[config.mk]
export PLATFORM = ihp-sg13g2
export DESIGN_NAME = avalon_mm_master
export DESIGN_NICKNAME = d
export VERILOG_FILES = /design/src/rtl/avalon_mm_master.sv
export SDC_FILE = /design/constraint.sdc
export NUM_CORES = 1
export LEC_CHECK = 0
export BUFFER_PORTS_ARGS = -buffer_cell sg13g2_buf_4
export CAP_MARGIN = 20
export CORE_MARGIN = 20
export CORE_UTILIZATION = 52
export DETAILED_ROUTE_END_ITERATION = 10
export GPL_TIMING_DRIVEN = 1
export PLACE_DENSITY_LB_ADDON = 0.15
export SYNTH_ARGS = -nofsm -noshare
export SYNTH_HDL_FRONTEND = slang
export SYNTH_SLANG_ARGS = --single-unit
[constraint.sdc]
create_clock -name clk -period 2.8 [get_ports clk]
set_clock_uncertainty 0.2 [all_clocks]
set_input_delay 0.14 -clock clk [delete_from_list [all_inputs] [get_ports clk]]
set_output_delay 0.14 -clock clk [all_outputs]
set_load 0.03 [all_outputs]
[src/rtl/avalon_mm_master.sv]
// Avalon-MM initiator for the CPU load/store path: one request at a time,
// lane-steered writes, lane-extracted and extended reads, optional stall watchdog.
module avalon_mm_master #(
    parameter int WAIT_TIMEOUT = 0,
    parameter int TIMEOUT_W    = 16
) (
    input  logic        clk,
    input  logic        reset,
    input  logic        cpu_req,
    input  logic        cpu_we,
    input  logic [31:0] cpu_addr,
    input  logic [1:0]  cpu_size,
    input  logic        cpu_signed,
    input  logic [31:0] cpu_wdata,
    output logic        cpu_busy,
    output logic        cpu_done,
    output logic        cpu_err,
    output logic [31:0] cpu_rdata,
    output logic [31:0] address,
    output logic        read,
    output logic        write,
    output logic [3:0]  byteenable,
    output logic [31:0] writedata,
    input  logic        waitrequest,
    input  logic [31:0] readdata
);

    typedef enum logic [1:0] {IDLE, BUS, RDATA, DONE} state_t;

    localparam bit                   WD_EN        = (WAIT_TIMEOUT != 0);
    localparam logic [TIMEOUT_W-1:0] TIMEOUT_LAST = TIMEOUT_W'(WAIT_TIMEOUT - 1);

    state_t               state;
    logic [1:0]           addr_lo;
    logic [1:0]           size_q;
    logic                 signed_q;
    logic [TIMEOUT_W-1:0] wait_cnt;

    logic                 req_bad;
    logic [3:0]           be_next;
    logic [31:0]          wd_next;
    logic [31:0]          byte_lane;
    logic [31:0]          half_lane;
    logic [31:0]          rdata_next;

    // Request decode: alignment/size legality and lane steering from the live cpu_* inputs.
    always_comb begin
        req_bad = 1'b0;
        be_next = 4'b0001 << cpu_addr[1:0];
        wd_next = {4{cpu_wdata[7:0]}};
        case (cpu_size)
            2'b01: begin
                req_bad = cpu_addr[0];
                be_next = cpu_addr[1] ? 4'b1100 : 4'b0011;
                wd_next = {2{cpu_wdata[15:0]}};
            end
            2'b10: begin
                req_bad = |cpu_addr[1:0];
                be_next = 4'b1111;
                wd_next = cpu_wdata;
            end
            2'b11:   req_bad = 1'b1;
            default: req_bad = 1'b0;
        endcase
    end

    // Load result: pick the addressed lane, then sign- or zero-extend it.
    always_comb begin
        byte_lane  = readdata >> {addr_lo, 3'b000};
        half_lane  = readdata >> {addr_lo[1], 4'b0000};
        rdata_next = readdata;
        case (size_q)
            2'b00:   rdata_next = {{24{signed_q & byte_lane[7]}}, byte_lane[7:0]};
            2'b01:   rdata_next = {{16{signed_q & half_lane[15]}}, half_lane[15:0]};
            default: rdata_next = readdata;
        endcase
    end

    always_ff @(posedge clk or posedge reset) begin
        if (reset) begin
            state      <= IDLE;
            addr_lo    <= 2'b00;
            size_q     <= 2'b00;
            signed_q   <= 1'b0;
            wait_cnt   <= '0;
            cpu_busy   <= 1'b0;
            cpu_done   <= 1'b0;
            cpu_err    <= 1'b0;
            cpu_rdata  <= 32'h0;
            address    <= 32'h0;
            read       <= 1'b0;
            write      <= 1'b0;
            byteenable <= 4'b0000;
            writedata  <= 32'h0;
        end else begin
            cpu_done <= 1'b0;
            case (state)
                IDLE: begin
                    if (cpu_req) begin
                        addr_lo  <= cpu_addr[1:0];
                        size_q   <= cpu_size;
                        signed_q <= cpu_signed;
                        wait_cnt <= '0;
                        cpu_busy <= 1'b1;
                        if (req_bad) begin
                            cpu_err  <= 1'b1;
                            cpu_done <= 1'b1;
                            state    <= DONE;
                        end else begin
                            cpu_err    <= 1'b0;
                            address    <= {cpu_addr[31:2], 2'b00};
                            byteenable <= be_next;
                            writedata  <= wd_next;
                            write      <= cpu_we;
                            read       <= ~cpu_we;
                            state      <= BUS;
                        end
                    end
                end
                BUS: begin
                    if (!waitrequest) begin
                        read     <= 1'b0;
                        write    <= 1'b0;
                        wait_cnt <= '0;
                        if (write) begin
                            cpu_done <= 1'b1;
                            state    <= DONE;
                        end else begin
                            state <= RDATA;
                        end
                    end else if (WD_EN && wait_cnt == TIMEOUT_LAST) begin
                        // Responder stalled too long: abandon the cycle and report an error.
                        read     <= 1'b0;
                        write    <= 1'b0;
                        wait_cnt <= '0;
                        cpu_err  <= 1'b1;
                        cpu_done <= 1'b1;
                        state    <= DONE;
                    end else begin
                        wait_cnt <= wait_cnt + 1'b1;
                    end
                end
                RDATA: begin
                    cpu_rdata <= rdata_next;
                    cpu_done  <= 1'b1;
                    state     <= DONE;
                end
                DONE: begin
                    cpu_busy <= 1'b0;
                    cpu_err  <= 1'b0;
                    state    <= IDLE;
                end
                default: state <= IDLE;
            endcase
        end
    end

endmodule

### Word-level counts from Yosys, hierarchy flattened

Index checks and enable logic that the tools add are counted.

| cells by class | value |
|---|---|
| equality and inequality tests | 10 |
| shift operators | 3 |
| muxes and demuxes | 26 |
| bitwise logic cells | 4 |
| reductions and logical operators | 10 |

Operators by type and width:

| kind | number |
|---|---|
| one-hot mux 32 bit (2 select lines) | 2 |
| right shift 32 x 5 -> 16 bit | 1 |
| right shift 32 x 5 -> 8 bit | 1 |
| two-way mux 1 bit | 12 |
| equality test 2 bit (second input constant) | 4 |
| one-hot mux 1 bit (2 select lines) | 4 |
| one-hot mux 2 bit (4 select lines) | 1 |
| one-hot mux 4 bit (2 select lines) | 1 |
| equality test 2 x 1 -> 1 bit (second input constant) | 3 |
| two-way mux 2 bit | 3 |
| != test 2 bit (second input constant) | 3 |
| one-hot mux 1 bit (3 select lines) | 2 |
| AND reduction 2 bit | 3 |
| logical NOT 2 bit | 2 |
| two-way mux 4 bit | 1 |
| AND reduction 4 bit | 1 |
| nonzero test 2 bit | 2 |
| left shift 1 x 2 -> 4 bit (first input constant) | 1 |
| AND reduction 3 bit | 1 |
| AND 1 bit | 2 |
| inverter 1 bit | 2 |
| OR reduction 2 bit | 1 |

| storage, ports and cells | value |
|---|---|
| register bits | 110 |
| input bits | 104 |

### Logic depth before layout (Yosys ltp)

Gate-level depths: netlist (run 1).

| depth | value |
|---|---|
| depth in word-level cells | 5 |
| depth in mapped cells | 7 |
| mapped depth without buffers | 4 |

### Worst setup path after synthesis (run 1)

No wires, ideal clock.

| path | value |
|---|---|
| path kind | reg2reg |
| from | reg addr_lo[1] |
| to | reg cpu_rdata[16] |
| library setup time | 123 ps |
| arrival time | 930 ps |
| required time | 2477 ps |
| path slack | 1547 ps |
| cell stages (with the launch flop) | 8 |
| path buffers | 3 |
| clock period less this slack | 1253 ps |
| cells stage by stage | dfrbpq_1 -> mux2_1 -> buf_4 -> mux2_1 -> buf_8 -> buf_8 -> a221oi_1 -> nor2_1 |

| between the ends | value |
|---|---|
| word-level cells in the longest chain between the ends | 3 |

Ends and longest elaborated chain:

| what | line | source |
|---|---|---|
| from (decl) | 34 | `logic [1:0] addr_lo;` |
| from (signal assigned) | 100 | `addr_lo <= cpu_addr[1:0];` |
| right shift 32 x 5 -> 16 bit / right shift 32 x 5 -> 8 bit (equally long branches) | 70, 69 |  |
| AND 1 bit, on equally long branches | 74, 73 |  |
| one-hot mux 32 bit (2 select lines) * | 72 | `case (size_q)` |
| to (signal assigned) | 144 | `cpu_rdata <= rdata_next;` |
| to (decl) | 18 | `output logic [31:0] cpu_rdata,` |

Every way passes the cells marked *; elsewhere a longest branch is shown, timed or not.
A chain may end at the register's enable or synchronous reset.

### Worst setup path in the final report (run 1)

| path | value |
|---|---|
| from | reg state[1] |
| to | reg cpu_rdata[7] |

| between the ends | value |
|---|---|
| word-level cells in the longest chain between the ends | 1 |

Ends and longest elaborated chain:

| what | line | source |
|---|---|---|
| from (decl) | 33 | `state_t state;` |
| from (signal assigned) | 81 | `state <= IDLE;` |
| from (signal assigned) | 108 | `state <= DONE;` |
| from (signal assigned) | 116 | `state <= BUS;` |
| equality test 2 bit | 97 | `case (state)` |

No other way between the ends.

==> results of run 1 <==
==> worst paths after layout <==
path,start,end,slack [ns]
worst max-delay path,state[1]$_DFFE_PP0P_,cpu_rdata[7]$_DFFE_PP0P_,0.78
worst min-delay path,cpu_wdata[30],writedata[30]$_DFFE_PP0P_,0.02
worst max register to register,state[1]$_DFFE_PP0P_,cpu_rdata[7]$_DFFE_PP0P_,0.78
worst min register to register,cpu_rdata[4]$_DFFE_PP0P_,cpu_rdata[4]$_DFFE_PP0P_,0.09
max in group asynchronous,reset,address[16]$_DFFE_PP0P_,1.50
min in group asynchronous,reset,address[27]$_DFFE_PP0P_,0.35
==> sequential cells by signal, summed over array words and instances, names as in the netlist, 2 cells and up <==
register and cells:
addr_lo 2, address 30, byteenable 4, cpu_rdata 32, size_q 2, state 2
writedata 32
==> layer usage <==
metal	global-route usage	up-vias	part of all wire
Metal5	0	-	0.0014
Metal3	0.160	144	0.39
Metal1	-	2661	-
Metal2	0.316	2439	0.58
Metal4	0.000820	4	0.028
==> kinds of logic after synthesis <==
logic type / synth area share
AO/OA/AOI/OAI: 0.134
XOR/XNOR: 0.00281
buffers and inverters: 0.0666
flip-flops: 0.522
multiplexers: 0.174
other: 0.000703
AND/OR/NAND/NOR: 0.0993
==> synth_stat cells (all sizes together), types with 2 or more instances <==
cell type  instances  share of area
a21o              25          0.031
a21oi             11          0.010
a221oi            32          0.045
a22oi             11          0.012
and3               7         0.0086
buf               48          0.056
dfrbpq           110           0.52
inv               19          0.010
mux2              99           0.17
nand2             23          0.017
nand2b            26          0.023
nand3              9         0.0079
nand3b             2         0.0025
nor2              30          0.022
nor2b             15          0.014
o21ai             42          0.037
xor2               2         0.0028
==> cell usage in the layout, fill, tap and decap left out <==
cell type and instances:
nand2_1 22, nor3_1 1, dlygate4sd3_1 117, a21oi_1 10, nor2_1 28, tielo 2, and3_1 7, a221oi_1 32
xor2_1 2, nand4_1 1, or4_1 1, nand2b_1 26, and4_1 1, or2_1 1, nand3_1 9, nand2_2 1
inv_1 20, nor2b_2 1, buf_8 1, nor2b_1 14, buf_16 16, nor2_2 2, o21ai_1 42, nand3b_1 2
mux2_1 99, buf_1 67, buf_4 206, inv_2 1, a21oi_2 1, dfrbpq_1 110, a21o_1 25, a22oi_1 11
==> worst max-delay path: stages, from the launching register on <==
cell,delay (ns)
dfrbpq_1,0.25
nand2b_1,0.21
buf_1,0.17
buf_1,0.13
a221oi_1,0.09
dlygate4sd3_1,0.40
a22oi_1,0.05
dlygate4sd3_1,0.39
==> what timing repair did <==
item | 4_1_cts | 5_1_grt
endpoints found under the hold margin | 110 | 0
gates resized for setup | 0 | 0
hold buffers | 117 | 0
==> per-stage QoR <==
stage / area [um^2] / util / hold WS, ns / total power [uW]
floorplan: 10300 / - / 0.0638 / 5290
global placement: 13200 / 0.691 / 0.0767 / 6470
detailed placement: 13200 / 0.691 / 0.0794 / 6540
CTS: 15900 / 0.830 / 0.00452 / 8050
global route: 15900 / 0.830 / 0.0159 / 8430
finish: 15900 / 0.830 / 0.0168 / 8070
==> power breakdown <==
part           switching [uW]  internal (uW)
Sequential                338           3190
Clock                     435            857
Combinational            1670           1580
Total                    2440           5630
==> cell type report <==
class | instances | area share
tie | 2 | 0.000913
timing repair buffer | 390 | 0.339
sequential | 110 | 0.339
clock inverter | 2 | 0.000685
inverter | 19 | 0.00662
clock buffer | 17 | 0.0471
multi-input combinational | 339 | 0.267
==> tab_implementation.tex, run 1 <==
\begin{tabular}{lr}
\hline
Metric & Value \\
\hline
\multicolumn{2}{l}{\textbf{Route}} \\
\quad Detailed Routing Iterations Pass 1 & 4 \\
\quad Number of design-rule violations left by the first detailed-router iteration & 350 \\
\quad Total Metal4 wirelength after detailed routing & 798 um \\
\quad Drt drc & 0 \\
\quad Length of routed Metal3 wiring & 11.0 mm \\
\quad Via density per instance & 5.97 \\
\quad Post-route ant nets & 0 \\
\quad Final routed wire length divided by cell count & 32.0 um \\
\quad Detailed-route wire length & 28.1 mm \\
\quad Total via count in the routed design & 5248 \\
\quad Metal2 Routed Length & 16.3 mm \\
\multicolumn{2}{l}{\textbf{Worst setup path}} \\
\quad Length in cells of the worst reg-to-reg path & 7 \\
\quad Crit path DAT & 1.99 ns \\
\quad Critical path endpoint category & flip-flop \\
\quad Crit Path Category & reg2reg \\
\quad Maximum fanout encountered on the critical timing path & 7 \\
\quad Worst path required time & 2.77 ns \\
\quad Critical Path Start Type & flip-flop \\
\multicolumn{2}{l}{\textbf{CTS}} \\
\quad H-tree depth reported by CTS & 4 \\
\quad Buffer cell driving the clock tree root & buf\_8 \\
\quad Latest clock arrival within the worst-skew pair & 0.29 ns \\
\quad Clock slew at the register clock pins of the worst setup and hold paths & 0.03 ns \\
\quad CTS sink cnt & 110 \\
\quad Number of buffers added for setup after CTS & 0 \\
\quad TritonCTS Buffers & 17 \\
\quad Clock tree from TritonCTS & built \\
\quad Number of buffers on the longest clock path & 2 \\
\multicolumn{2}{l}{\textbf{Timing}} \\
\quad Final count of negative-setup-slack endpoints & 0 \\
\quad Clock period minus final worst setup slack & 2.02 ns \\
\quad Number of failing hold endpoints at the final stage & 0 \\
\quad RSZ-0062 raised after global routing & false \\
\quad Final slew viol count & 0 \\
\quad Setup total negative slack & 0 ns \\
\quad Period utilization & 0.721 \\
\quad Remaining max-slew budget at the tightest pin & 0.792 \\
\quad Pins over their fanout limit & 1 \\
\quad Measured slew at the worst slew-check pin & 0.521 ns \\
\quad Top achievable clock speed & 495 MHz \\
\quad Worst Setup Slack, final & 0.781 ns \\
\multicolumn{2}{l}{\textbf{Synthesis}} \\
\quad Mapped Area & 10300 um\^{}2 \\
\quad Sequential cell area fraction in the yosys report & 0.522 \\
\quad Count of distinct cell types in the synthesized netlist & 31 \\
\quad Total of warnings raised by yosys & 1 \\
\quad Main synth FF type & dfrbpq\_1 \\
\quad Number of storage elements in the synthesis netlist & 110 \\
\quad Number of instances in the synthesized netlist & 517 \\
\quad Average footprint of a synthesized cell & 20.0 um\^{}2 \\
\multicolumn{2}{l}{\textbf{Floorplan}} \\
\quad Core Region & 19100 um\^{}2 \\
\quad Total die area & 32700 um\^{}2 \\
\quad Number of tap cells inserted & 0 \\
\quad Width of the die & 181 um \\
\quad Initial Util & 0.539 \\
\quad Top Ports & 209 \\
\quad Chip height & 181 um \\
\quad Number of placement rows & 36 \\
\multicolumn{2}{l}{\textbf{Final layout}} \\
\quad Count of filler cells inserted in the layout & 623 \\
\quad Area taken by flip-flops and latches & 5390 um\^{}2 \\
\quad Proportion of layout cells with a drive suffix above 1 & 0.261 \\
\quad Multi-input gate area in the final layout & 4240 um\^{}2 \\
\quad Synthesis-to-finish area growth & 54.0\% \\
\quad Final net count & 983 \\
\quad Antenna diode instance count & 0 \\
\quad Non-filler cells, final & 879 \\
\multicolumn{2}{l}{\textbf{Outcome}} \\
\quad Failing checks & fanout limit \\
\quad Run status & finished with violations \\
\multicolumn{2}{l}{\textbf{Worst hold path}} \\
\quad Hold/Removal Path Class & in2reg \\
\quad Hold depth & 4 \\
\multicolumn{2}{l}{\textbf{Power and ir drop}} \\
\quad Leak Pwr & 0.390 uW \\
\quad Total power divided by cell area & 508 nW/um\^{}2 \\
\quad Worst vdd rail ir drop & 11.0 mV \\
\multicolumn{2}{l}{\textbf{Placed design}} \\
\quad Minimum setup slack after placement & 0.989 ns \\
\quad Placer congestion estimate & 0.616 \\
\quad Placed insts & 743 \\
\quad Number of buffers added on ports & 206 \\
\quad HPWL after detailed placement & 20.1 mm \\
\multicolumn{2}{l}{\textbf{Global routing}} \\
\quad Number of antenna violations at the first check in global routing & 0 \\
\quad First-pass GRT wire length & 42.2 mm \\
\quad Maximum number of pins on one net before global-route repair & 17 \\
\quad Congestion Overflow GR & 0 \\
\quad GR Util All Layers & 0.115 \\
\quad Number of global-route vias before repair & 5510 \\
\multicolumn{2}{l}{\textbf{Flow run}} \\
\quad Max-Cap Viols & 0 \\
\hline
\end{tabular}
(Power assumes the default switching activity.)
==> run 2: changes to the inputs <==
Settings changed: ABC_AREA from default to 1, CORE_UTILIZATION 52 to 51.
Clock period 2.8 ns to 1.86 ns, I/O delays scaled along.
==> tab_implementation.tex, run 2 <==
\begin{tabular}{lr}
\hline
Metric & Value \\
\hline
\multicolumn{2}{l}{\textbf{Outcome}} \\
\quad Run status & finished with violations \\
\quad Failing checks & fanout limit \\
\multicolumn{2}{l}{\textbf{Final layout}} \\
\quad Final net count & 1034 \\
\quad Top library cells by usage in the layout, fill and taps aside & buf\_4 (206), dlygate4sd3\_1 (122), dfrbpq\_1 (110) \\
\quad Proportion of layout cells with a drive suffix above 1 & 0.292 \\
\quad Synthesis-to-finish area growth & 57.9\% \\
\quad Antenna diode instance count & 0 \\
\quad Area taken by flip-flops and latches & 5390 um\^{}2 \\
\quad Most common cell after layout, fill and taps aside & buf\_4 \\
\quad Count of filler cells inserted in the layout & 595 \\
\quad Multi-input gate area in the final layout & 3770 um\^{}2 \\
\quad Largest registers ranked by flip-flop count & cpu\_rdata x32, writedata x32, address x30 \\
\quad Final instance area & 15600 um\^{}2 \\
\multicolumn{2}{l}{\textbf{Route}} \\
\quad Total Metal4 wirelength after detailed routing & 1.37 mm \\
\quad Detailed Routing Iterations Pass 1 & 4 \\
\quad Final routed wire length divided by cell count & 29.5 um \\
\quad Number of design-rule violations left by the first detailed-router iteration & 237 \\
\quad Highest routed layer & Metal5 \\
\quad Post-route ant nets & 0 \\
\quad Via density per instance & 5.79 \\
\quad Length of routed Metal3 wiring & 11.0 mm \\
\quad Total via count in the routed design & 5389 \\
\quad Metal2 Routed Length & 15.0 mm \\
\quad Drt drc & 0 \\
\quad Detailed-route wire length & 27.4 mm \\
\multicolumn{2}{l}{\textbf{Power and ir drop}} \\
\quad Leak Pwr & 0.394 uW \\
\quad Worst vdd rail ir drop & 10.8 mV \\
\quad Total power divided by cell area & 775 nW/um\^{}2 \\
\multicolumn{2}{l}{\textbf{Worst setup path}} \\
\quad Maximum fanout encountered on the critical timing path & 7 \\
\quad Critical path endpoint category & flip-flop \\
\quad CP top delay family & buffers and inverters \\
\quad Crit path DAT & 1.71 ns \\
\quad Critical Path Start Type & flip-flop \\
\quad Worst path required time & 1.82 ns \\
\quad Worst path bufs/invs & 4 \\
\quad Critical-path cell with the highest stage delay & dlygate4sd3\_1 \\
\quad Cells along the critical path & buf\_2 > buf\_2 > buf\_1 > nand2\_1 > o21ai\_1 > nand2\_1 > nand2\_1 > a221oi\_1 > dlygate4sd3\_1 > nor2\_1 \\
\quad Slowest Stage Delay on Critical Path & 0.41 ns \\
\quad Most repeated library cell on the critical path & nand2\_1 \\
\quad Crit Path Category & reg2reg \\
\multicolumn{2}{l}{\textbf{Synthesis}} \\
\quad Dominant cell by count in the synthesized netlist & dfrbpq\_1 \\
\quad Number of instances in the synthesized netlist & 548 \\
\quad Average footprint of a synthesized cell & 18.1 um\^{}2 \\
\quad Total of warnings raised by yosys & 1 \\
\quad Sequential cell area fraction in the yosys report & 0.545 \\
\quad Number of storage elements in the synthesis netlist & 110 \\
\quad Synth area leader & dfrbpq\_1 \\
\quad Most frequent cells after synthesis & dfrbpq\_1 (110), nand2\_1 (78), o21ai\_1 (47) \\
\quad Share of the synthesized area in the top cell type & 0.545 \\
\quad Count of distinct cell types in the synthesized netlist & 28 \\
\quad Biggest area contributors in the synthesized netlist & dfrbpq\_1 (54\%), mux2\_1 (7.7\%), nand2\_1 (5.7\%) \\
\quad Mapped Area & 9890 um\^{}2 \\
\quad Main synth FF type & dfrbpq\_1 \\
\multicolumn{2}{l}{\textbf{Global routing}} \\
\quad Number of antenna violations at the first check in global routing & 0 \\
\quad First-pass GRT wire length & 41.1 mm \\
\quad Number of global-route vias before repair & 5597 \\
\quad Maximum number of pins on one net before global-route repair & 17 \\
\quad GR Util All Layers & 0.115 \\
\quad Congestion Overflow GR & 0 \\
\multicolumn{2}{l}{\textbf{Floorplan}} \\
\quad Chip height & 179 um \\
\quad Top Ports & 209 \\
\quad Number of placement rows & 36 \\
\quad Total die area & 32100 um\^{}2 \\
\quad Number of tap cells inserted & 0 \\
\quad Core Region & 18900 um\^{}2 \\
\quad Initial Util & 0.524 \\
\quad Width of the die & 179 um \\
\multicolumn{2}{l}{\textbf{Timing}} \\
\quad Measured slew at the worst slew-check pin & 0.285 ns \\
\quad Setup total negative slack & 0 ns \\
\quad Clock period minus final worst setup slack & 1.76 ns \\
\quad RSZ-0062 raised after global routing & false \\
\quad Number of failing hold endpoints at the final stage & 0 \\
\quad Top achievable clock speed & 570 MHz \\
\quad Remaining max-slew budget at the tightest pin & 0.886 \\
\quad Pins over their fanout limit & 1 \\
\quad Period utilization & 0.944 \\
\quad Final count of negative-setup-slack endpoints & 0 \\
\quad Worst hold margin & 0.0938 ns \\
\quad Final slew viol count & 0 \\
\multicolumn{2}{l}{\textbf{CTS}} \\
\quad Clock tree from TritonCTS & built \\
\quad Latest clock arrival within the worst-skew pair & 0.29 ns \\
\quad Buffer cell driving the clock tree root & buf\_8 \\
\quad Clock slew at the register clock pins of the worst setup and hold paths & 0.03 ns \\
\quad Number of buffers on the longest clock path & 2 \\
\quad H-tree depth reported by CTS & 4 \\
\quad TritonCTS Buffers & 17 \\
\quad CTS sink cnt & 110 \\
\multicolumn{2}{l}{\textbf{Placed design}} \\
\quad HPWL after detailed placement & 19.2 mm \\
\quad Placer congestion estimate & 0.587 \\
\quad Number of buffers added on ports & 206 \\
\quad Placed standard-cell area & 12800 um\^{}2 \\
\multicolumn{2}{l}{\textbf{Flow run}} \\
\quad Max-Cap Viols & 0 \\
\multicolumn{2}{l}{\textbf{Worst hold path}} \\
\quad Hold/Removal Path Class & reg2reg \\
\hline
\end{tabular}
run 2: cell types whose count changed after synthesis, moves of 10 or more:
cell | previous run | this run
nor2b_2 | 1 | 11
a221oi_1 | 32 | 3
a21oi_1 | 10 | 35
inv_1 | 18 | 29
nor3_1 | 1 | 15
mux2_1 | 99 | 42
nor2_1 | 28 | 38
nand2_1 | 22 | 78
nor3_2 | 0 | 12
run 2: final cells by class:
type                            count  area share
Clock buffer                       17      0.0480
Clock inverter                      2    0.000697
Inverter                           37      0.0145
Multi-Input combinational cell    369       0.241
Sequential cell                   110       0.345
Tie cell                            2    0.000929
Timing Repair Buffer              393       0.350
run 2: logic make-up (layout without fill, tap and decap cells):
group           count (synthesis)  after routing  share of synthesized area
simple gates                  217            217                      0.194
buf+inv                        68            449                     0.0735
mux                            42             42                     0.0770
other cells                     1              2                   0.000734
compound gates                110            110                      0.110
flops                         110            110                      0.545
run 2: worst paths after layout:
path	from	end	slack, ns	cells after the start
max reg2reg	addr_lo[1]$_DFFE_PP0P_	cpu_rdata[1]$_DFFE_PP0P_	0.10	10
min	writedata[17]$_DFFE_PP0P_	writedata[17]$_DFFE_PP0P_	0.09	2
min in group asynchronous	reset	size_q[1]$_DFFE_PP0P_	0.22	3
max in group asynchronous	reset	writedata[31]$_DFFE_PP0P_	0.67	5
max	addr_lo[1]$_DFFE_PP0P_	cpu_rdata[1]$_DFFE_PP0P_	0.10	10
min reg2reg	writedata[17]$_DFFE_PP0P_	writedata[17]$_DFFE_PP0P_	0.09	2
run 2: worst min-delay path, stage by stage (launching register included):
cell      delay [ns]
dfrbpq_1        0.18
nand2_1         0.04
o21ai_1         0.04
run 2: per-stage QoR:
step	std cells	total power [uW]	setup slack (ns)	util
after global placement	786	9660	0.425	0.680
after detailed placement	786	9770	0.358	0.680
after floorplan	549	7880	0.396	-
after global routing	930	12600	0.00878	0.828
after CTS	927	12000	0.0431	0.826
final	930	12100	0.105	0.828
run 2: layer usage:
metal | vias to the layer above | track usage
Metal4 | 6 | 0.00470
Metal5 | - | 0
Metal1 | 2664 | -
Metal2 | 2497 | 0.312
Metal3 | 222 | 0.162
run 2: repair_timing:
action | in CTS | in global routing
resized for setup | 0 | 5
hold endpoints to repair | 113 | 0
endpoints found under the setup margin | 0 | 9
hold buffers | 122 | 0
setup buffers | 0 | 3
run 2: where the power goes:
part           switching (uW)  internal [uW]
logic                    2510           2350
registers                 501           4800
clock network             664           1290
==> run 3: changes to the inputs <==
Settings changed: CORE_UTILIZATION 51 to 40, SETUP_SLACK_MARGIN from default to 0.4.
==> tab_implementation.tex, run 3 (same netlist as run 2, synthesis figures left out) <==
\begin{tabular}{lr}
\hline
Metric & Value \\
\hline
\multicolumn{2}{l}{\textbf{Floorplan}} \\
\quad Chip height & 197 um \\
\quad Core Region & 23700 um\^{}2 \\
\quad Width of the die & 197 um \\
\quad Total die area & 38900 um\^{}2 \\
\quad Number of tap cells inserted & 0 \\
\quad Top Ports & 209 \\
\quad Initial Util & 0.417 \\
\quad Number of placement rows & 40 \\
\multicolumn{2}{l}{\textbf{Global routing}} \\
\quad Number of antenna violations at the first check in global routing & 0 \\
\quad Congestion Overflow GR & 0 \\
\quad Maximum number of pins on one net before global-route repair & 17 \\
\quad GR Util All Layers & 0.0902 \\
\quad Number of global-route vias before repair & 5449 \\
\quad First-pass GRT wire length & 39.4 mm \\
\multicolumn{2}{l}{\textbf{Timing}} \\
\quad Top achievable clock speed & 715 MHz \\
\quad Worst Setup Slack, final & 0.462 ns \\
\quad Period utilization & 0.752 \\
\quad Measured slew at the worst slew-check pin & 0.283 ns \\
\quad Final slew viol count & 0 \\
\quad Number of failing hold endpoints at the final stage & 0 \\
\quad Final count of negative-setup-slack endpoints & 0 \\
\quad RSZ-0062 raised after global routing & false \\
\quad Setup total negative slack & 0 ns \\
\quad Remaining max-slew budget at the tightest pin & 0.887 \\
\quad Clock period minus final worst setup slack & 1.40 ns \\
\quad Pins over their fanout limit & 1 \\
\multicolumn{2}{l}{\textbf{CTS}} \\
\quad H-tree depth reported by CTS & 4 \\
\quad TritonCTS Buffers & 17 \\
\quad Number of buffers on the longest clock path & 2 \\
\quad Clock slew at the register clock pins of the worst setup and hold paths & 0.03 ns \\
\quad CTS sink cnt & 110 \\
\quad Clock tree from TritonCTS & built \\
\quad Latest clock arrival within the worst-skew pair & 0.30 ns \\
\quad Buffer cell driving the clock tree root & buf\_8 \\
\multicolumn{2}{l}{\textbf{Power and ir drop}} \\
\quad Leak Pwr & 0.680 uW \\
\quad Worst vdd rail ir drop & 13.7 mV \\
\quad Overall Power & 11900 uW \\
\quad Total power divided by cell area & 770 nW/um\^{}2 \\
\multicolumn{2}{l}{\textbf{Placed design}} \\
\quad Placed standard-cell area & 12900 um\^{}2 \\
\quad Minimum setup slack after placement & 0.380 ns \\
\quad Placer congestion estimate & 0.608 \\
\quad Number of buffers added on ports & 206 \\
\quad HPWL after detailed placement & 20.0 mm \\
\multicolumn{2}{l}{\textbf{Final layout}} \\
\quad Antenna diode instance count & 0 \\
\quad Synthesis-to-finish area growth & 56.3\% \\
\quad Final instance area & 15500 um\^{}2 \\
\quad Largest registers ranked by flip-flop count & cpu\_rdata x32, writedata x32, address x30 \\
\quad Proportion of layout cells with a drive suffix above 1 & 0.303 \\
\quad Top library cells by usage in the layout, fill and taps aside & buf\_4 (207), dfrbpq\_1 (110), dlygate4sd3\_1 (108) \\
\quad Core utilization of the finished layout & 0.652 \\
\quad Final net count & 1023 \\
\quad Most common cell after layout, fill and taps aside & buf\_4 \\
\multicolumn{2}{l}{\textbf{Worst setup path}} \\
\quad Worst path bufs/invs & 5 \\
\quad Critical-path cell with the highest stage delay & dlygate4sd3\_1 \\
\quad Maximum fanout encountered on the critical timing path & 8 \\
\quad Crit path DAT & 1.37 ns \\
\quad Critical Path Start Type & input port \\
\quad Crit Path Category & in2reg \\
\quad CP top delay family & buffers and inverters \\
\quad Most repeated library cell on the critical path & buf\_4 \\
\quad Cells along the critical path & dlygate4sd3\_1 > buf\_4 > inv\_1 > a21oi\_1 > nor2\_2 > nand2\_2 > buf\_4 > buf\_1 > mux2\_1 \\
\quad Worst path required time & 1.83 ns \\
\quad Slowest Stage Delay on Critical Path & 0.37 ns \\
\quad Critical path endpoint category & flip-flop \\
\multicolumn{2}{l}{\textbf{Worst hold path}} \\
\quad Hold/Removal Path Class & in2reg \\
\multicolumn{2}{l}{\textbf{Route}} \\
\quad Drt drc & 0 \\
\quad Final routed wire length divided by cell count & 28.3 um \\
\quad Post-route ant nets & 0 \\
\quad Number of design-rule violations left by the first detailed-router iteration & 235 \\
\quad Via density per instance & 5.49 \\
\quad Total via count in the routed design & 5044 \\
\quad Detailed-route wire length & 26.0 mm \\
\quad Detailed Routing Iterations Pass 1 & 4 \\
\multicolumn{2}{l}{\textbf{Outcome}} \\
\quad Failing checks & fanout limit \\
\quad Run status & finished with violations \\
\multicolumn{2}{l}{\textbf{Flow run}} \\
\quad Max-Cap Viols & 0 \\
\hline
\end{tabular}
==> run 3: layer usage <==
layer / wire length [um] / vias up / global-route usage
Metal2: 14300 / 2265 / 0.236
Metal5: 0 / - / 0
Metal1: - / 2651 / -
Metal3: 10900 / 128 / 0.136
Metal4: 794 / 0 / 0.00137
==> run 3: through the flow <==
step	std cells	hold WS, ns
after global placement	787	0.0637
after global routing	919	0.0729
final	919	0.0524
after floorplan	549	-0.00761
after CTS	914	0.0267
after detailed placement	787	0.0652
==> run 3: repair_timing <==
item,in CTS,in global routing
gates cloned,0,0
pin swaps,0,2
gates resized for setup,1,10
hold buffers,108,0
endpoints found under the hold margin,118,0
setup buffers,0,5
setup endpoints to repair,3,50
==> run 3: area by class of cell <==
cell class | count | area, um^2
fill | 1105 | 8270
sequential | 110 | 5390
timing repair buffer | 382 | 5280
multi-input combinational | 369 | 3780
clock buffer | 17 | 749
inverter | 37 | 234
tie | 2 | 14.5
clock inverter | 2 | 10.9
==> run 3: final timing paths <==
kind                                                 from                         to  slack [ns]  cells past startpoint
worst min register to register  writedata[19]$_DFFE_PP0P_  writedata[19]$_DFFE_PP0P_        0.09                      2
worst max-delay path                          cpu_size[0]    address[26]$_DFFE_PP0P_        0.46                      9
worst max register to register      size_q[1]$_DFFE_PP0P_  cpu_rdata[20]$_DFFE_PP0P_        0.48                      7
worst min-delay path                          cpu_size[1]  writedata[14]$_DFFE_PP0P_        0.05                      5
max in group asynchronous                           reset  writedata[16]$_DFFE_PP0P_        0.69                      6
min in group asynchronous                           reset   writedata[8]$_DFFE_PP0P_        0.32                      4
==> run 3: power breakdown <==
| part | switching [uW] | internal [uW] |
|---|---|---|
| clock | 661 | 1290 |
| combinational | 2440 | 2240 |
| sequential | 475 | 4800 |
| total | 3570 | 8340 |
==> run 3: worst register-to-register path, delay by kind of cell (launching register included) <==
family / cells / stage delay, ns
buffers and inverters: 2 / 0.38
flip-flops: 1 / 0.22
AND/OR/NAND/NOR: 5 / 0.46
